==> src/rtl/scan_seq.sv <==
// Scan test sequencer: serially loads a pattern, pulses one functional capture,
// unloads the chain into response, then compares against the expected bits.
module scan_seq #(
  parameter int MAX_LEN = 64,
  parameter int LEN_W   = 7
) (
  input  logic               clk,
  input  logic               reset,
  input  logic               start,
  input  logic               abort,
  input  logic [LEN_W-1:0]   chain_len,
  input  logic [MAX_LEN-1:0] pattern,
  input  logic [MAX_LEN-1:0] expected,
  input  logic               scan_out0,
  output logic               scan_in0,
  output logic               scan_en,
  output logic               test_mode,
  output logic               busy,
  output logic               done,
  output logic               pass,
  output logic               err,
  output logic [MAX_LEN-1:0] response
);
  localparam int KW = (MAX_LEN > 1) ? $clog2(MAX_LEN) : 1;

  typedef enum logic [2:0] {S_IDLE, S_SHIFT, S_CAPTURE, S_UNLOAD, S_DONE} state_t;

  state_t             state, state_n;
  logic [LEN_W-1:0]   k, k_n, len_m1;
  logic [MAX_LEN-1:0] pat_q, exp_q, mask, pat_n, resp_n;
  logic               accept, reject, len_ok, last;
  logic               scan_in0_n, scan_en_n, busy_n, done_n, pass_n;

  // Expected bits beyond the active length are zeroed at latch time, so the
  // final compare can be a plain equality against the zero-padded response.
  always_comb begin
    for (int i = 0; i < MAX_LEN; i++) mask[i] = (LEN_W'(i) < chain_len);
  end

  assign len_ok = (chain_len != '0) && (chain_len <= LEN_W'(MAX_LEN));
  assign last   = (k == len_m1);

  // State register plus registered outputs
  always_ff @(posedge clk or negedge reset) begin
    if (!reset) begin
      state     <= S_IDLE;
      k         <= '0;
      len_m1    <= '0;
      pat_q     <= '0;
      exp_q     <= '0;
      scan_in0  <= 1'b0;
      scan_en   <= 1'b0;
      test_mode <= 1'b0;
      busy      <= 1'b0;
      done      <= 1'b0;
      pass      <= 1'b0;
      err       <= 1'b0;
      response  <= '0;
    end else begin
      state     <= state_n;
      k         <= k_n;
      if (accept) begin
        len_m1 <= chain_len - LEN_W'(1);
        pat_q  <= pattern;
        exp_q  <= expected & mask;
      end
      scan_in0  <= scan_in0_n;
      scan_en   <= scan_en_n;
      test_mode <= busy_n;
      busy      <= busy_n;
      done      <= done_n;
      pass      <= pass_n;
      err       <= reject;
      response  <= resp_n;
    end
  end

  // Next-state; k holds at len-1 so it never wraps even at MAX_LEN
  always_comb begin
    state_n = state;
    k_n     = k;
    accept  = 1'b0;
    reject  = 1'b0;
    case (state)
      S_IDLE: if (start) begin
        if (len_ok) begin
          accept  = 1'b1;
          state_n = S_SHIFT;
          k_n     = '0;
        end else begin
          reject = 1'b1;
        end
      end
      S_SHIFT:   if (last) state_n = S_CAPTURE; else k_n = k + LEN_W'(1);
      S_CAPTURE: begin state_n = S_UNLOAD; k_n = '0; end
      S_UNLOAD:  if (last) state_n = S_DONE; else k_n = k + LEN_W'(1);
      S_DONE:    state_n = S_IDLE;
      default:   state_n = S_IDLE;
    endcase
    if (abort && state != S_IDLE) begin
      state_n = S_IDLE;
      k_n     = k;
    end
  end

  // Output values for the next cycle, decoded from the next state
  always_comb begin
    pat_n  = accept ? pattern : pat_q;
    resp_n = response;
    if (accept)
      resp_n = '0;
    else if (state == S_UNLOAD && !abort)
      resp_n[k[KW-1:0]] = scan_out0;
    pass_n = pass;
    if (accept) pass_n = 1'b0;
    if (state_n == S_DONE) pass_n = (resp_n == exp_q);
    if (abort && state != S_IDLE) pass_n = 1'b0;
    scan_in0_n = (state_n == S_SHIFT) ? pat_n[k_n[KW-1:0]] : 1'b0;
    scan_en_n  = (state_n == S_SHIFT) || (state_n == S_UNLOAD);
    busy_n     = (state_n != S_IDLE);
    done_n     = (state_n == S_DONE);
  end
endmodule

==> config.mk <==
export PLATFORM = asap7
export DESIGN_NAME = scan_seq
export DESIGN_NICKNAME = d
export VERILOG_FILES = /design/src/rtl/scan_seq.sv
export SDC_FILE = /design/constraint.sdc
export NUM_CORES = 1
export LEC_CHECK = 0
export BUFFER_PORTS_ARGS = -buffer_cell BUFx4_ASAP7_75t_R
export CORE_MARGIN = 1.2
export CORE_UTILIZATION = 45
export CORNER = TC
export DETAILED_ROUTE_END_ITERATION = 10
export GPL_ROUTABILITY_DRIVEN = 1
export PLACE_DENSITY = 0.66
export SYNTH_ARGS = -nofsm -noshare
export SYNTH_HDL_FRONTEND = slang
export SYNTH_SLANG_ARGS = --single-unit
==> constraint.sdc <==
# times in ps, capacitances in fF
create_clock -name clk -period 610 [get_ports clk]
set_input_delay 122 -clock clk [delete_from_list [all_inputs] [get_ports clk]]
set_output_delay 122 -clock clk [all_outputs]
set_load 5 [all_outputs]
==> asap7_excerpts/config.mk <==
# From asap7/config.mk (excerpt)
# The design's config.mk overrides what is set with ?=.
export DONT_USE_CELLS          = *x1p*_ASAP7* *xp*_ASAP7*
export DONT_USE_CELLS          += SDF* ICG*
export PLACE_DENSITY ?= 0.60
export MIN_ROUTING_LAYER       ?= M2
export MIN_CLK_ROUTING_LAYER   ?= M4
export MAX_ROUTING_LAYER       ?= M7
==> asap7_excerpts/tech.lef <==
# From asap7/lef/asap7_tech_1x_201209.lef (excerpt)
LAYER M2
  TYPE ROUTING ;
  DIRECTION HORIZONTAL ;
  WIDTH 0.018 ;
  PITCH 0.045 0.036 ;
END M2
LAYER M3
  TYPE ROUTING ;
  DIRECTION VERTICAL ;
  PITCH 0.036 ;
  WIDTH 0.018 ;
END M3
LAYER M4
  TYPE ROUTING ;
  DIRECTION HORIZONTAL ;
  PITCH 0.048 ;
  WIDTH 0.024 ;
END M4
LAYER M5
  TYPE ROUTING ;
  DIRECTION VERTICAL ;
  PITCH 0.048 ;
  WIDTH 0.024 ;
END M5
LAYER M6
  TYPE ROUTING ;
  DIRECTION HORIZONTAL ;
  PITCH 0.064 ;
  WIDTH 0.032 ;
END M6
LAYER M7
  TYPE ROUTING ;
  DIRECTION VERTICAL ;
  PITCH 0.064 ;
  WIDTH 0.032 ;
  TYPE ROUTING ;
  DIRECTION VERTICAL ;
END M7
# From asap7/lef/asap7sc7p5t_28_R_1x_220121a.lef (excerpt)
SITE asap7sc7p5t
  CLASS CORE ;
  SIZE 0.054 BY 0.270 ;
END asap7sc7p5t
==> asap7_excerpts/setRC.tcl <==
# From asap7/setRC.tcl (excerpt)
# kohm/um and fF/um, for estimates until the routed wires are extracted.
set_layer_rc -layer M2 -resistance 4.62311E-02 -capacitance 1.84542E-01
set_layer_rc -layer M3 -resistance 3.63251E-02 -capacitance 1.53955E-01
set_layer_rc -layer M4 -resistance 2.03083E-02 -capacitance 1.89434E-01
set_layer_rc -layer M5 -resistance 1.93005E-02 -capacitance 1.71593E-01
set_layer_rc -layer M6 -resistance 1.18619E-02 -capacitance 1.76146E-01
set_layer_rc -layer M7 -resistance 1.25311E-02 -capacitance 1.47030E-01
set_wire_rc -signal -resistance 3.23151E-02 -capacitance 1.73323E-01
set_wire_rc -clock -resistance 5.13971E-02 -capacitance 1.44549E-01
==> asap7_excerpts/cells.lib <==
/* Parts of the Liberty data used for synthesis and timing (excerpt, values as in the source).
   Cells: for some kinds of gate, the type with the most instances after synthesis of run 1. It also
   covers part of the worst setup path after layout of run 1. Delay tables are given for some arcs
   of that path. Of an arc's conditions, only those that set its delay on the path are kept. Further
   tables are examples, with their first few index points only. Units and nominal conditions, the
   same in each file, are given once. Other cells, attributes and tables are omitted. */
/* asap7/lib/NLDM/asap7sc7p5t_AO_RVT_TT_nldm_211120.lib.gz */
library (asap7sc7p5t_AO_RVT_TT_nldm_211120) {
  delay_model : table_lookup;
  capacitive_load_unit (1,ff);
  leakage_power_unit : "1pW";
  time_unit : "1ps";
  voltage_unit : "1V";
  input_threshold_pct_fall : 50;
  input_threshold_pct_rise : 50;
  nom_temperature : 25;
  nom_voltage : 0.7;
  output_threshold_pct_fall : 50;
  output_threshold_pct_rise : 50;
  slew_lower_threshold_pct_fall : 10;
  slew_lower_threshold_pct_rise : 10;
  slew_upper_threshold_pct_fall : 90;
  slew_upper_threshold_pct_rise : 90;
  operating_conditions (PVT_0P7V_25C) {
    process : 1;
    temperature : 25;
    voltage : 0.7;
  }
  lu_table_template (delay_template_7x7_x1) {
    variable_1 : input_net_transition;
    variable_2 : total_output_net_capacitance;
  }
  cell (AO21x1_ASAP7_75t_R) {
    area : 0.08748;
    leakage_power () {
      value : 121.333;
    }
    pin (Y) {
      direction : output;
      function : "(A1 * A2) + (B)";
    }
    pin (A1) {
      direction : input;
      capacitance : 0.556025;
      rise_capacitance : 0.556025;
      fall_capacitance : 0.547479;
    }
    pin (A2) {
      direction : input;
      capacitance : 0.57002;
      rise_capacitance : 0.57002;
      fall_capacitance : 0.56961;
    }
    pin (B) {
      direction : input;
      capacitance : 0.570737;
      rise_capacitance : 0.56451;
      fall_capacitance : 0.570737;
    }
  }
  cell (AO221x1_ASAP7_75t_R) {
    area : 0.1458;
    pin (Y) {
      direction : output;
      function : "(A1 * A2) + (B1 * B2) + (C)";
      timing () {
        related_pin : "A1";
        timing_sense : positive_unate;
        timing_type : combinational;
        when : "(A2 * !B1 * !B2 * !C)";
        cell_rise (delay_template_7x7_x1) {
          index_1 ("5, 10, 20, 40, 80, 160, 320");
          index_2 ("0.72, 1.44, 2.88, 5.76, 11.52, 23.04, 46.08");
          values ( \
            "26.1807, 29.8535, 36.3101, 48.1199, 71.0534, 116.591, 207.425", \
            "27.6367, 31.3152, 37.7607, 49.5873, 72.5392, 118.067, 208.91", \
            "30.8449, 34.5372, 40.9651, 52.7908, 75.7444, 121.28, 212.121", \
            "37.1658, 40.8687, 47.2967, 59.1113, 82.0716, 127.618, 218.467", \
            "46.6769, 50.5557, 57.0052, 69.023, 92.0125, 137.584, 228.445", \
            "59.9967, 63.852, 70.5903, 82.3167, 105.353, 151.055, 241.998", \
            "77.9121, 82.3358, 89.276, 101.157, 124.164, 169.796, 260.996" \
          );
        }
      }
    }
    pin (A1) {
      direction : input;
      capacitance : 0.47191;
      rise_capacitance : 0.464921;
      fall_capacitance : 0.47191;
    }
    pin (A2) {
      direction : input;
      capacitance : 0.437606;
      rise_capacitance : 0.435392;
      fall_capacitance : 0.437606;
    }
    pin (B1) {
      direction : input;
      capacitance : 0.517836;
      rise_capacitance : 0.517645;
      fall_capacitance : 0.517836;
    }
    pin (B2) {
      direction : input;
      capacitance : 0.484954;
      rise_capacitance : 0.484954;
      fall_capacitance : 0.479405;
    }
    pin (C) {
      direction : input;
      capacitance : 0.481658;
      rise_capacitance : 0.475252;
      fall_capacitance : 0.481658;
    }
  }
}
/* asap7/lib/NLDM/asap7sc7p5t_INVBUF_RVT_TT_nldm_220122.lib.gz */
library (asap7sc7p5t_INVBUF_RVT_TT_nldm_211120) {
  lu_table_template (delay_template_7x7_x1) {
    variable_1 : input_net_transition;
    variable_2 : total_output_net_capacitance;
  }
  cell (BUFx2_ASAP7_75t_R) {
    area : 0.0729;
    leakage_power () {
      value : 136.426;
    }
    pin (Y) {
      direction : output;
      function : "A";
    }
    pin (A) {
      direction : input;
      capacitance : 0.534279;
      rise_capacitance : 0.534279;
      fall_capacitance : 0.53423;
    }
  }
  cell (INVx1_ASAP7_75t_R) {
    area : 0.04374;
    leakage_power () {
      value : 51.1588;
    }
    pin (Y) {
      direction : output;
      function : "!A";
      timing () {
        related_pin : "A";
        timing_sense : negative_unate;
        timing_type : combinational;
        cell_fall (delay_template_7x7_x1) {
          index_1 ("5, 10, 20, 40, 80, 160, 320");
          index_2 ("0.72, 1.44, 2.88, 5.76, 11.52, 23.04, 46.08");
          values ( \
            "6.00518, 8.39622, 13.0781, 22.4237, 41.1426, 78.379, 153.031", \
            "7.71302, 10.1596, 14.8368, 24.1492, 42.761, 80.0613, 154.617", \
            "10.1061, 13.3743, 18.4017, 27.697, 46.399, 83.5346, 158.105", \
            "13.269, 17.8226, 24.5832, 35.049, 53.655, 90.7296, 165.181", \
            "17.3575, 23.7179, 33.1966, 47.1425, 68.0362, 105.158, 179.514", \
            "22.5185, 31.2389, 44.3655, 63.7283, 92.1292, 134.491, 208.906", \
            "28.6074, 40.4989, 58.5851, 85.3283, 124.678, 182.428, 267.697" \
          );
        }
      }
    }
    pin (A) {
      direction : input;
      capacitance : 0.619928;
      rise_capacitance : 0.619928;
      fall_capacitance : 0.619647;
    }
  }
}
/* asap7/lib/NLDM/asap7sc7p5t_OA_RVT_TT_nldm_211120.lib.gz */
library (asap7sc7p5t_OA_RVT_TT_nldm_211120) {
  power_lut_template (power_template_7x7_x1) {
    variable_1 : input_transition_time;
    variable_2 : total_output_net_capacitance;
  }
  cell (OA211x2_ASAP7_75t_R) {
    area : 0.11664;
    leakage_power () {
      value : 158.446;
    }
    pin (Y) {
      direction : output;
      function : "(A1 * B * C) + (A2 * B * C)";
      internal_power () {
        related_pin : "C";
        when : "(!A1 * A2 * B)";
        rise_power (power_template_7x7_x1) {
          index_1 ("5, 10");
          index_2 ("1.44, 2.88");
          values ( \
            "0.182451, 0.188444", \
            "0.18054, 0.186668" \
          );
        }
      }
    }
    pin (A1) {
      direction : input;
      capacitance : 0.488092;
      rise_capacitance : 0.483123;
      fall_capacitance : 0.488092;
    }
    pin (A2) {
      direction : input;
      capacitance : 0.516908;
      rise_capacitance : 0.516651;
      fall_capacitance : 0.516908;
    }
    pin (B) {
      direction : input;
      capacitance : 0.393812;
      rise_capacitance : 0.393812;
      fall_capacitance : 0.387549;
    }
    pin (C) {
      direction : input;
      capacitance : 0.404454;
      rise_capacitance : 0.404454;
      fall_capacitance : 0.395856;
    }
  }
}
/* asap7/lib/NLDM/asap7sc7p5t_SEQ_RVT_TT_nldm_220123.lib */
library (asap7sc7p5t_SEQ_RVT_TT_nldm_220123) {
  power_lut_template (passive_power_template_7x1) {
    variable_1 : input_transition_time;
  }
  cell (DFFASRHQNx1_ASAP7_75t_R) {
    area : 0.37908;
    leakage_power () {
      value : 288.555;
    }
    pin (QN) {
      direction : output;
      function : "IQN";
    }
    pin (CLK) {
      direction : input;
      capacitance : 0.462899;
      rise_capacitance : 0.462899;
      fall_capacitance : 0.461096;
      internal_power () {
        when : "(!D * !RESETN * !SETN * !QN)";
        rise_power (passive_power_template_7x1) {
          index_1 ("5, 10, 20");
          values ( \
            "0.267014, 0.264108, 0.259228" \
          );
        }
      }
    }
    pin (D) {
      direction : input;
      capacitance : 0.561679;
      rise_capacitance : 0.561679;
      fall_capacitance : 0.558755;
    }
    pin (RESETN) {
      direction : input;
      capacitance : 0.73979;
      rise_capacitance : 0.73979;
      fall_capacitance : 0.737324;
    }
    pin (SETN) {
      direction : input;
      capacitance : 1.07945;
      rise_capacitance : 1.07724;
      fall_capacitance : 1.07945;
    }
    ff (IQN,IQNN) {
      clear : "!SETN";
      clocked_on : "CLK";
      next_state : "!D";
      preset : "!RESETN";
    }
  }
}
; Word level (Yosys, flattened, before mapping)
; Cells that the tools add are included.
[word_totals]
mem_bits_rw = 0
latch_bits = 0
mem_count = 0
regBits = 215
romBits = 0
elab_cells = 139
[classes]
multipliers = 0
n_reduce_logical = 14
shifts = 0
n_bitwise = 2
n_addsub = 2
n_mux = 29
eq_ne = 11
magnitude_cmp = 68
div = 0
[op_table]
columns = cell, count
row1 = "6-bit by 7-bit less-than comparator with 1-bit output, first input constant", 32
row2 = 64-bit 2-to-1 mux, 3
row3 = "5-bit by 7-bit less-than comparator with 1-bit output, first input constant", 16
row4 = 64-bit AND, 1
row5 = 64-bit bitwise mux, 1
row6 = 64-bit == test, 1
row7 = "4-bit by 7-bit less-than comparator with 1-bit output, first input constant", 8
row8 = "3-bit by 7-bit less-than comparator with 1-bit output, first input constant", 4
row9 = 7-bit 2-to-1 mux, 3
row10 = 7-bit one-hot mux with 3 select lines, 1
row11 = 3-bit 2-to-1 mux, 5
row12 = "1-bit by 7-bit less-than comparator with 1-bit output, first input constant", 2
row13 = "2-bit by 7-bit less-than comparator with 1-bit output, first input constant", 2
row14 = "6-bit by 7-bit less-than comparator with 1-bit output, second input constant", 2
row15 = 1-bit 2-to-1 mux, 12
row16 = 3-bit one-hot mux with 4 select lines, 1
row17 = 3-bit nonzero test, 4
row18 = "3-bit by 2-bit == test with 1-bit output, second input constant", 3
row19 = "7-bit by 1-bit adder with 7-bit output, second input constant", 1
row20 = 7-bit == test, 1
row21 = "7-bit less-or-equal comparator, second input constant", 1
row22 = 7-bit nonzero test, 1
row23 = "7-bit by 1-bit subtractor with 7-bit output, second input constant", 1
row24 = 1-bit binary-select mux with 6-bit select, 1
row25 = other kinds (13), 19

; Longest topological paths before layout
; Gate-level depths: netlist of run 1.
[logic_depth]
ltp_word = 10
mapped_depth = 14

; Worst setup path after synthesis of run 1
; OpenSTA, ideal clock, no wires.
[synth_path]
path_type = in2reg
from = in chain_len[1]
to = reg pass
setup_slack_ps = 103.0
n_path_buf = 3
path_stages = 12
arrival_ps = 488.3
required_time_ps = 591.3
cell_sequence = BUFx3 -> OR5x1 -> OAI21x1 -> NAND2x2 -> BUFx6f -> OA211x2 -> BUFx6f -> AO222x2 -> OR5x1 -> NOR3x1 -> AND3x1 -> AO21x2
[synth_via]
elab_chain_cells = 9
elab_cells_between_ends = 16
[synth_rtl]
columns = element, line
row1 = start: declaration, 11  ; input logic [LEN_W-1:0] chain_len,
row2 = 7-bit less-or-equal comparator / 7-bit nonzero test (equally long branches), 40  ; assign len_ok = (chain_len != '0) && (chain_len <= LEN_W'(MAX_LEN));
row3 = 1-bit logical AND *, 40
row4 = 1-bit 2-to-1 mux *, 86  ; if (len_ok) begin
row5 = 1-bit 2-to-1 mux *, 85  ; S_IDLE: if (start) begin
row6 = 1-bit 2-to-1 mux *, 84  ; case (state)
row7 = 64-bit 2-to-1 mux *, 110  ; if (accept)
row8 = named net resp_n[20], 30  ; logic [MAX_LEN-1:0] pat_q, exp_q, mask, pat_n, resp_n;
row9 = 64-bit == test *, 116  ; if (state_n == S_DONE) pass_n = (resp_n == exp_q);
row10 = 1-bit 2-to-1 mux *, 116
row11 = 1-bit 2-to-1 mux *, 117  ; if (abort && state != S_IDLE) pass_n = 1'b0;
row12 = end signal: assignment, 72  ; pass <= pass_n;
row13 = end: declaration, 20  ; output logic pass,
; The timed path passes the listed nets; every way through them passes the cells marked *.
; A chain may end at the register's enable or synchronous reset.

; Final worst setup path of run 1
[layout_path]
from = reg k[0]
to = reg scan_in0
[layout_via]
elab_chain_cells = 7
elab_cells_between_ends = 15
[layout_rtl]
columns = element, line
row1 = start: declaration, 29  ; logic [LEN_W-1:0] k, k_n, len_m1;
row2 = start signal: assignment, 61  ; k <= k_n;
row3 = 7-bit by 1-bit adder with 7-bit output (tied with other cells), "94, 96"
row4 = "7-bit 2-to-1 mux, on equally long branches", "94, 96, 85"
row5 = 7-bit one-hot mux with 3 select lines, 84
row6 = 6-bit 2-to-1 mux, 100  ; if (abort && state != S_IDLE) begin
row7 = 1-bit binary-select mux with 6-bit select, 118  ; scan_in0_n = (state_n == S_SHIFT) ? pat_n[k_n[KW-1:0]] : 1'b0;
row8 = 1-bit 2-to-1 mux (not written as such), 118
row9 = 1-bit 2-to-1 mux *, 118
row10 = named net scan_in0_n, 32  ; logic scan_in0_n, scan_en_n, busy_n, done_n, pass_n;
row11 = end signal: assignment, 67  ; scan_in0 <= scan_in0_n;
row12 = end: declaration, 15  ; output logic scan_in0,
; The timed path passes the listed nets; every way through them passes the cells marked *. The select of a mux whose other input is x is not followed.

; Use of the excerpt's cells after synthesis of run 1
[synth_cells_by_type]
columns = lib_cell, count, total_area_um2
row1 = DFFASRHQNx1, 213, 80.744
row2 = INVx1, 157, 6.867
row3 = BUFx2, 107, 7.800
row4 = AO21x1, 94, 8.223
row5 = OA211x2, 86, 10.031
row6 = AO221x1, 13, 1.895
row7 = other types (38), 679, 73.585
row8 = total, 1349, 189.146

; Slew, load and delay along the final worst setup path of run 1
; Extracted parasitics: loads include the wires, and delays are computed at the effective capacitance, not at the whole load.
[layout_path_start]
path_type = reg2reg
launch_clock_arrival_ps = 99.6
[layout_path_arcs]
columns = lib_cell, arc, edges, wire_delay_in_ps, input_transition_ps, fanout, load_cap_fF, cell_delay_ps, t_out_ps
row1 = DFFASRHQNx1, CLK->QN, rise->rise, 0.0, 14.9, 12, 10.02, 98.4, 198.0
row2 = INVx1, A->Y, rise->fall, 4.1, 106.0, 9, 6.57, 55.5, 257.6
row3 = OR4x1, C->Y, fall->fall, 0.9, 68.0, 1, 1.14, 49.5, 307.9
row4 = AO21x1, B->Y, fall->fall, 0.2, 17.9, 11, 8.63, 49.4, 357.6
row5 = AND3x1, A->Y, fall->fall, 3.5, 68.0, 2, 1.54, 31.1, 392.2
row6 = INVx1, A->Y, fall->rise, 0.1, 15.2, 8, 6.50, 33.1, 425.5
row7 = BUFx6f, A->Y, rise->rise, 0.4, 62.4, 23, 15.60, 36.0, 461.8
row8 = AO221x1, A1->Y, rise->rise, 4.9, 34.1, 1, 0.63, 34.8, 501.5
row9 = OA21x2, B->Y, rise->rise, 0.0, 13.1, 1, 0.93, 22.3, 523.9
row10 = AO32x1, B1->Y, rise->rise, 0.1, 14.0, 1, 0.96, 26.9, 551.0
row11 = OA31x2, A2->Y, rise->rise, 0.1, 16.0, 1, 0.87, 27.7, 578.7
row12 = AND4x1, B->Y, rise->rise, 0.1, 11.1, 1, 0.64, 28.9, 607.7
[layout_capture]
arrival_ps = 607.7
required_time_ps = 691.0
setup_slack_ps = 83.3

==> results of run 1 <==
[logic make-up (layout without fill, tap and decap cells)]
group	after synthesis	in the layout	synth area share, %
other	1	213	0.0231
AOI/OAI and AO/OA	380	380	23.6
and+or+nand+nor	419	419	20.6
buffers and inverters	293	445	9.50
DFF	213	213	42.7
xor gates and xnor gates	43	43	3.65
[flip-flops by register name (all words and copies together), names as in the netlist]
name	flops
busy	1
scan_in0	1
pass	1
err	1
done	1
k	7
response	64
len_m1	7
exp_q	64
pat_q	64
state	2
[metrics by stage]
stage	area (µm²)	power, mW
CTS	224	1.36
global route	224	1.40
floorplan	198	0.916
finish	224	1.36
global placement	217	1.01
detailed placement	217	1.01
[routing by layer]
metal	routed length [µm]	vias to the layer above	global-route usage (%)
M7	0	-	0
M6	0	0	0
M5	239	0	3.57
M4	737	219	3.86
M3	2500	1421	22.5
M2	2020	8429	29.9
M1	-	5201	-
[layout make-up]
type                       instances  area, µm²
sequential                       213       80.7
timing repair buffer             243       25.1
clock inverter                     2      0.423
inverter                         157       6.87
fill                            2157        190
tie                              213       9.32
clock buffer                      43       6.47
multi-input combinational        842       90.4
tap                              150       4.37
[worst max-delay path by stage]
stage                      start  slack (ps)  depth (start not counted)        to
global route                k[0]          73                         11  scan_in0
CTS                         k[0]          95                         11  scan_in0
floorplan           chain_len[1]         103                         12      pass
global placement    chain_len[2]          53                         12      pass
detailed placement  chain_len[2]          49                         12      pass
finish                      k[0]          83                         11  scan_in0
[cell usage in the layout, fill, tap and decap left out, types with 3 or more instances in the layout]
| cell type | instances |
|---|---|
| BUFx3 | 20 |
| AO32x1 | 3 |
| AO22x1 | 3 |
| OR3x1 | 84 |
| DFFASRHQNx1 | 213 |
| AOI22x1 | 5 |
| AND4x1 | 36 |
| AND5x1 | 18 |
| BUFx6f | 13 |
| INVx1 | 157 |
| OA211x2 | 86 |
| OR2x2 | 18 |
| NAND2x1 | 63 |
| XNOR2x2 | 32 |
| OA31x2 | 9 |
| OAI22x1 | 3 |
| OA22x2 | 4 |
| AOI21x1 | 12 |
| AO31x2 | 4 |
| OA21x2 | 83 |
| TIEHIx1 | 213 |
| BUFx10 | 3 |
| AO33x2 | 3 |
| AO221x1 | 13 |
| AND3x1 | 82 |
| BUFx2 | 9 |
| NOR2x1 | 35 |
| OAI21x1 | 32 |
| NOR3x1 | 3 |
| AOI211x1 | 13 |
| AND2x2 | 35 |
| AO21x1 | 94 |
| XOR2x2 | 10 |
| OR4x1 | 31 |
| BUFx4 | 212 |
| AO211x2 | 9 |
| BUFx8 | 28 |
| OR5x1 | 9 |
[report_power, final]
part / switching [mW] / internal, mW
Clock: 0.152 / 0.200
Combinational: 0.273 / 0.253
Sequential: 0.0632 / 0.421
Total: 0.488 / 0.874
[critical path, cell delays in order (launching register included)]
cell	delay, ps
DFFASRHQNx1	98
INVx1	55
OR4x1	49
AO21x1	49
AND3x1	31
INVx1	33
BUFx6f	36
AO221x1	35
OA21x2	22
AO32x1	27
OA31x2	28
AND4x1	29
==> out/qor.csv, run 1 <==
stage;metric;value;unit
run_status;status;finished, final reports clean;
sta;finalSetupViolations;0;
logic_synthesis;netlist_instances;1349;
power;p_per_area;6090;nW/µm²
die;initial_utilization;45.8;%
placement;dp_hpwl;4190;µm
sta;setup_tns;0;ps
finish;diodes;0;
logic_synthesis;seq_area_frac_synth;42.7;%
finish;drive_gt1_share;34.3;%
clock_network;postCtsSetupBuffers;0;
clock_network;numCtsBuffers;27;
clock_network;clock_latency;102;ps
logic_synthesis;ys_ff_latch;213;
global_route;grt_pass1_wl;7990;µm
placement;gp_congestion;0.638;
route;drc;0;
sta;holdWs;40.8;ps
power;power_leakage;169;nW
clock_network;cts_resized;0;
placement;numPlacedInstances;1818;
logic_synthesis;synth_top_cell_area_share;42.7;%
route;wire_per_inst;2.95;µm
logic_synthesis;syn_area_per_cell;0.140;µm²
global_route;grtUsageTotal;12.1;%
sta;slew_violations;0;
clock_network;cts.sinks;213;
route;ant_nets;0;
die;die_area;524;µm²
sta;hold_viol_final;0;
logic_synthesis;synth_common_cells;DFFASRHQNx1 (213), INVx1 (157), BUFx2 (107);
finish;area_delta_synth_final;18.3;%
global_route;grt_max_degree;94;
logic_synthesis;synth.distinct_cells;44;
route;viasPerCell;8.20;
finish;fin_cells;1863;
logic_synthesis;yosys-top-cells-area;DFFASRHQNx1 (43%), OA211x2 (5.3%), OA21x2 (4.5%), AO21x1 (4.3%), BUFx2 (4.1%);
setup_path;rr_worst_depth;11;
logic_synthesis;async_reset_ff_share;100;%
clock_network;tritoncts;built;
finish;fin_nets;1837;
setup_path;critPathLaunchType;flip-flop;
sta;setup_ws;83.3;ps
logic_synthesis;ys.flop_type;DFFASRHQNx1;
logic_synthesis;synth_most_common_cell;DFFASRHQNx1;
setup_path;crit_required;691;ps
die;coreArea;413;µm²
sta;finalCritPeriodShare;86.3;%
logic_synthesis;syn_area;189;µm²
global_route;grt_pass1_vias;13000;
route;wl;5500;µm
setup_path;regToRegSetupSlack;83;ps
finish;final_util;54.1;%
run;cap_violations;0;
die;die_h;22.9;µm
clock_network;clock-root-buffer;BUFx4;
clock_network;path_clk_slew;16;ps
setup_path;worst_setup_path_end_kind;flip-flop;
sta;min_period;527;ps
sta;fin_skew;8.04;ps
route;dr.pass1.iters;6;
setup_path;crit_arrival;608;ps
sta;slew-limit-headroom;20.6;%
clock_network;holdBufCountCts;0;
setup_path;reg2reg_from;k[0];
placement;dpl_worst_slack;48.9;ps
setup_path;worstSetupPathType;flip-flop to flip-flop;
die;fp.dieW;22.9;µm
logic_synthesis;ys_warn_count;1;
setup_path;r2r-end;scan_in0;
power;ir_drop;0.00211;V
logic_synthesis;yosysTopAreaCell;DFFASRHQNx1;
clock_network;htree_levels;1;
route;drtIter0Drc;488;
clock_network;clock_path_buffers;3;
sta;max_freq;1900;MHz
die;num_rows;75;
sta;grt_setup_unrepaired;no;
die;io_pins;211;
sta;worstMarginPinSlew;254;ps
setup_path;critPathMaxFanout;23;
placement;port_buffers;210;
global_route;grt-ovfl-total;0;
worst_hold_path;hold_path_class;input port to async pin;
route;vias;15300;
No activity file was read; power rests on OpenSTA's default activity.
==> run 2: changes to the inputs <==
==> config.mk (replaced) <==
export PLATFORM = asap7
export DESIGN_NAME = scan_seq
export DESIGN_NICKNAME = d
export VERILOG_FILES = /design/src/rtl/scan_seq.sv
export SDC_FILE = /design/constraint.sdc
export NUM_CORES = 1
export LEC_CHECK = 0
export CORE_MARGIN = 1.2
export CORE_UTILIZATION = 45
export CORNER = TC
export DETAILED_ROUTE_END_ITERATION = 10
export DONT_BUFFER_PORTS = 1
export GPL_ROUTABILITY_DRIVEN = 1
export PLACE_DENSITY = 0.61
export SYNTH_ARGS = -nofsm -noshare
export SYNTH_HDL_FRONTEND = slang
export SYNTH_SLANG_ARGS = --single-unit
==> out/qor.csv, run 2 (synthesized netlist as in run 1, its figures left out) <==
stage;metric;value;unit
placement;port_buffers;0;
sta;fin_skew;6.73;ps
die;io_pins;211;
sta;slew-limit-headroom;23.2;%
global_route;grt-ovfl-total;0;
route;viasPerCell;8.54;
route;wire_per_inst;3.31;µm
setup_path;path_buf_inv;1;
global_route;grt_max_degree;214;
setup_path;crit_required;688;ps
power;p_per_area;6660;nW/µm²
route;wl_m4;829;µm
die;coreArea;413;µm²
finish;diodes;0;
sta;grt_setup_unrepaired;no;
setup_path;regToRegSetupSlack;51;ps
setup_path;worst_setup_path_end_kind;flip-flop;
worst_hold_path;hold_path_class;input port to async pin;
route;wl_m2;2080;µm
placement;numPlacedInstances;1598;
route;drc;0;
setup_path;crit_chain;AND4x1 > OA21x2 > NAND2x2 > BUFx24 > AND3x1 > XOR2x2 > AND5x1 > AND5x1 > AO21x2;
clock_network;numCtsBuffers;27;
clock_network;holdBufCountCts;0;
route;dr.pass1.iters;6;
route;wl;5470;µm
die;fp.dieW;22.9;µm
clock_network;htree_levels;1;
setup_path;worstSetupPathType;flip-flop to flip-flop;
setup_path;r2r-end;pass;
die;initial_utilization;45.8;%
die;die_area;524;µm²
sta;finalSetupViolations;0;
clock_network;cts.sinks;213;
sta;min_period;559;ps
clock_network;clock-root-buffer;BUFx4;
die;num_rows;75;
setup_path;critPathMaxFanout;78;
route;ant_nets;0;
finish;fillers;2223;
finish;fin_nets;1620;
power;power_leakage;136;nW
power;ir_drop;0.00187;V
sta;worstMarginPinSlew;246;ps
die;die_h;22.9;µm
setup_path;slowest_stage;DFFASRHQNx1;
sta;finalCritPeriodShare;91.7;%
setup_path;crit_arrival;638;ps
sta;setup_tns;0;ps
finish;area_delta_synth_final;6.94;%
finish;drive_gt1_share;24.9;%
placement;dp_hpwl;4070;µm
finish;final_cell_mix;DFFASRHQNx1 (213), TIEHIx1 (213), INVx1 (157);
global_route;grt_pass1_wl;7760;µm
finish;fin_cells;1649;
clock_network;cts_resized;0;
route;wl_m3;2320;µm
placement;gp_congestion;0.611;
clock_network;clock_latency;100;ps
finish;ff_latch_area;80.7;µm²
setup_path;critPathLaunchType;flip-flop;
setup_path;path_delay_family;simple AND/OR/NAND/NOR gates;
finish;top_regs;exp_q (64), pat_q (64), response (64);
setup_path;reg2reg_from;done;
setup_path;crit_top_cell;AND5x1;
clock_network;path_clk_slew;16;ps
finish;multiInputGateArea;90.4;µm²
global_route;grtUsageTotal;12.0;%
sta;max_freq;1790;MHz
route;vias;14100;
clock_network;tritoncts;built;
global_route;grt_pass1_vias;11900;
clock_network;clock_path_buffers;3;
setup_path;rr_worst_depth;9;
setup_path;critPathMaxStageDelay;98;ps
route;drtIter0Drc;444;
sta;slew_violations;0;
sta;hold_viol_final;0;
clock_network;postCtsSetupBuffers;0;
run;cap_violations;0;
run_status;status;finished, final reports clean;
-- run 2: cell types whose count changed in the layout (fill, tap and decap cells not counted), moves of 2 or more --
cell	before	now
BUFx10	3	5
BUFx6f	13	1
BUFx4	212	3
BUFx24	0	3
BUFx2	9	11
-- run 2: layout make-up --
type	instances	share of cell area [%]
Sequential cell	213	39.9
Multi-Input combinational cell	842	44.7
Timing Repair Buffer	26	1.67
Inverter	157	3.40
Clock buffer	47	3.52
Clock inverter	1	0.0360
Tie cell	213	4.61
Tap cell	150	2.16
-- run 2: metrics by stage --
step	total power [mW]	utilization, %	hold WS (ps)	cell area [µm²]	setup WS, ps
2_1_floorplan	0.916	-	59.4	198	103
3_3_place_gp	0.964	47.0	63.2	194	64.9
3_5_place_dp	0.965	47.0	63.7	194	61.3
4_1_cts	1.33	48.7	5.45	201	63.7
5_1_grt	1.39	48.9	5.58	202	45.4
6_report	1.35	48.9	12.4	202	50.5
-- run 2: worst max-delay path by stage --
| stage | startpoint | endpoint | cells past startpoint |
|---|---|---|---|
| 2_1_floorplan | chain_len[1] | pass | 12 |
| 3_3_place_gp | chain_len[2] | scan_in0 | 10 |
| 3_5_place_dp | chain_len[2] | scan_in0 | 10 |
| 4_1_cts | done | pass | 9 |
| 5_1_grt | done | pass | 9 |
| 6_report | done | pass | 9 |
-- run 2: per-layer routing --
metal	part of all wire (%)	track usage (%)	vias up
M7	0	0	-
M6	0	0	0
M5	4.2	3.30	0
M4	15	5.77	190
M3	43	20.9	1314
M2	38	29.5	7811
M1	-	-	4770
-- run 2: worst register-to-register path: stages (launching register included) --
cell and delay (ps):
DFFASRHQNx1 98, AND4x1 68, OA21x2 48, NAND2x2 47, BUFx24 52, AND3x1 81, XOR2x2 39, AND5x1 43
AND5x1 41, AO21x2 22
-- run 2: report_power, final --
part           switching, mW  leakage [nW]  total, mW  internal [mW]
clock                  0.152          9.58      0.370          0.219
sequential            0.0625          35.2      0.484          0.422
combinational          0.263          91.3      0.492          0.229
==> run 3: changes to the inputs <==
--- a/config.mk
+++ b/config.mk
@@ -11,7 +11,7 @@
 export DETAILED_ROUTE_END_ITERATION = 10
 export DONT_BUFFER_PORTS = 1
 export GPL_ROUTABILITY_DRIVEN = 1
-export PLACE_DENSITY = 0.61
+export PLACE_DENSITY = 0.73
 export SYNTH_ARGS = -nofsm -noshare
 export SYNTH_HDL_FRONTEND = slang
 export SYNTH_SLANG_ARGS = --single-unit
==> out/qor.csv, run 3 (synthesized netlist as in run 1, its figures left out) <==
stage;metric;value;unit
setup_path;critPathMaxStageDelay;104;ps
setup_path;r2r-end;pass;
power;p_comb_share;36.2;%
route;drc;0;
sta;grt_setup_unrepaired;no;
setup_path;crit_chain;INVx1 > OR5x1 > OR4x1 > OA211x2 > AO222x2 > OR5x1 > NOR3x1 > AND3x1 > AO21x2;
global_route;grt_pass1_vias;11700;
die;die_h;22.9;µm
sta;finalCritPeriodShare;90.0;%
power;p_switching;0.469;mW
setup_path;slowest_stage;OR5x1;
clock_network;tritoncts;built;
clock_network;clock_path_buffers;3;
global_route;grtUsagem2;27.0;%
die;coreArea;413;µm²
setup_path;rr_worst_depth;9;
sta;min_period;549;ps
setup_path;critPathMaxFanout;14;
die;num_rows;75;
setup_path;crit_arrival;630;ps
power;power.total;1.34;mW
setup_path;critPathLaunch;done;
sta;slew_violations;0;
clock_network;path_clk_slew;16;ps
global_route;busiest_layer;M2;
clock_network;htree_levels;1;
worst_hold_path;hold_path_class;input port to async pin;
power;p_seq_share;36.1;%
clock_network;clock-root-buffer;BUFx4;
route;dr.pass1.iters;4;
route;wire_per_inst;3.16;µm
sta;worstMarginPinSlew;178;ps
sta;setup_tns;0;ps
power;ir_drop;0.00217;V
route;ant_nets;0;
placement;port_buffers;0;
power;netSwitchingFraction;35.1;%
setup_path;critPathLaunchType;flip-flop;
sta;hold_viol_final;0;
sta;slew-limit-headroom;44.3;%
route;wl;5190;µm
die;die_area;524;µm²
finish;diodes;0;
route;viasPerCell;8.63;
global_route;grt-ovfl-total;0;
placement;gp_congestion;0.621;
die;io_pins;211;
global_route;grt_max_degree;214;
power;clockPowerShare;27.7;%
setup_path;crit_top_cell;OR5x1;
setup_path;worstSetupPathType;flip-flop to flip-flop;
route;drtIter0Drc;417;
sta;finalSetupViolations;0;
die;initial_utilization;45.8;%
finish;top_regs;exp_q (64), pat_q (64), response (64);
power;p_int;0.869;mW
global_route;use_m4;4.08;%
setup_path;regToRegSetupSlack;61;ps
global_route;grt_pass1_wl;7380;µm
global_route;use_m3;20.3;%
clock_network;postCtsSetupBuffers;0;
setup_path;worst_setup_path_end_kind;flip-flop;
clock_network;clock_latency;103;ps
power;p_per_area;6630;nW/µm²
finish;drive_gt1_share;24.6;%
sta;fin_skew;10.3;ps
route;vias;14200;
power;power_leakage;136;nW
run;cap_violations;0;
placement;dp_hpwl;3890;µm
clock_network;numCtsBuffers;26;
global_route;grtUsageTotal;11.2;%
clock_network;cts.sinks;213;
setup_path;reg2reg_from;done;
setup_path;crit_required;691;ps
finish;final_cell_mix;DFFASRHQNx1 (213), TIEHIx1 (213), INVx1 (157);
finish;fin_nets;1616;
finish;area_delta_synth_final;6.74;%
sta;max_freq;1820;MHz
run_status;status;finished, final reports clean;
die;fp.dieW;22.9;µm
run 3: cell count changes in the layout (fill, tap and decap cells not counted):
cell / delta
BUFx10: -3
BUFx2: -2
BUFx3: -8
BUFx6f: +4
BUFx8: +2
INVx3: +2
run 3: worst max-delay path: cells and delay by family, from the launching register on:
kind                   cells  cell delay, ps
DFF                        1              99
buffers and inverters      1              68
and+or+nand+nor            5             252
AOI/OAI and AO/OA          3             105
run 3: routing by layer:
layer	part of all wire (%)	up-vias	wire length (µm)
M5	6.1	6	318
M2	34	7753	1780
M1	-	4761	-
M7	0.039	-	2
M3	44	1418	2310
M6	0	2	0
M4	15	250	784
run 3: stage by stage:
| stage | hold WS, ps | instance area [µm²] | setup WS (ps) | instances | utilization (%) |
|---|---|---|---|---|---|
| 3_3_place_gp | 61.5 | 194 | 72.3 | 1594 | 46.9 |
| 2_1_floorplan | 59.4 | 198 | 103 | 1561 | - |
| 3_5_place_dp | 62.1 | 194 | 70.9 | 1594 | 46.9 |
| 6_report | 12.0 | 202 | 60.8 | 1644 | 48.8 |
| 5_1_grt | 5.92 | 202 | 50.2 | 1644 | 48.8 |
| 4_1_cts | 7.73 | 201 | 66.0 | 1640 | 48.7 |
run 3: repair_timing:
action	in CTS	in global routing
hold buffers	0	3
resized for setup	0	0
hold endpoints to repair	0	33
run 3: cell type report:
class                   instances  area (µm²)
inverters                     157        6.87
multi-input cells             842        90.4
clock inverters                 3       0.219
repair buffers                 23        2.96
fillers                      2062         211
well taps                     150        4.37
clock buffers                  43        7.01
flip-flops and latches        213        80.7
tie cells                     213        9.32
run 3: worst max path at each step:
stage | to | slack [ps] | cells past startpoint
2_1_floorplan | pass | 103 | 12
3_3_place_gp | scan_in0 | 72 | 11
3_5_place_dp | pass | 71 | 9
4_1_cts | pass | 66 | 9
5_1_grt | pass | 50 | 9
6_report | pass | 61 | 9
run 3: power groups by stage:
stage / logic (mW) / clock network [mW] / registers, mW
2_1_floorplan: 0.449 / 0 / 0.468
3_3_place_gp: 0.465 / 0 / 0.488
3_5_place_dp: 0.469 / 0 / 0.489
4_1_cts: 0.470 / 0.372 / 0.482
5_1_grt: 0.503 / 0.385 / 0.487
6_report: 0.485 / 0.371 / 0.483
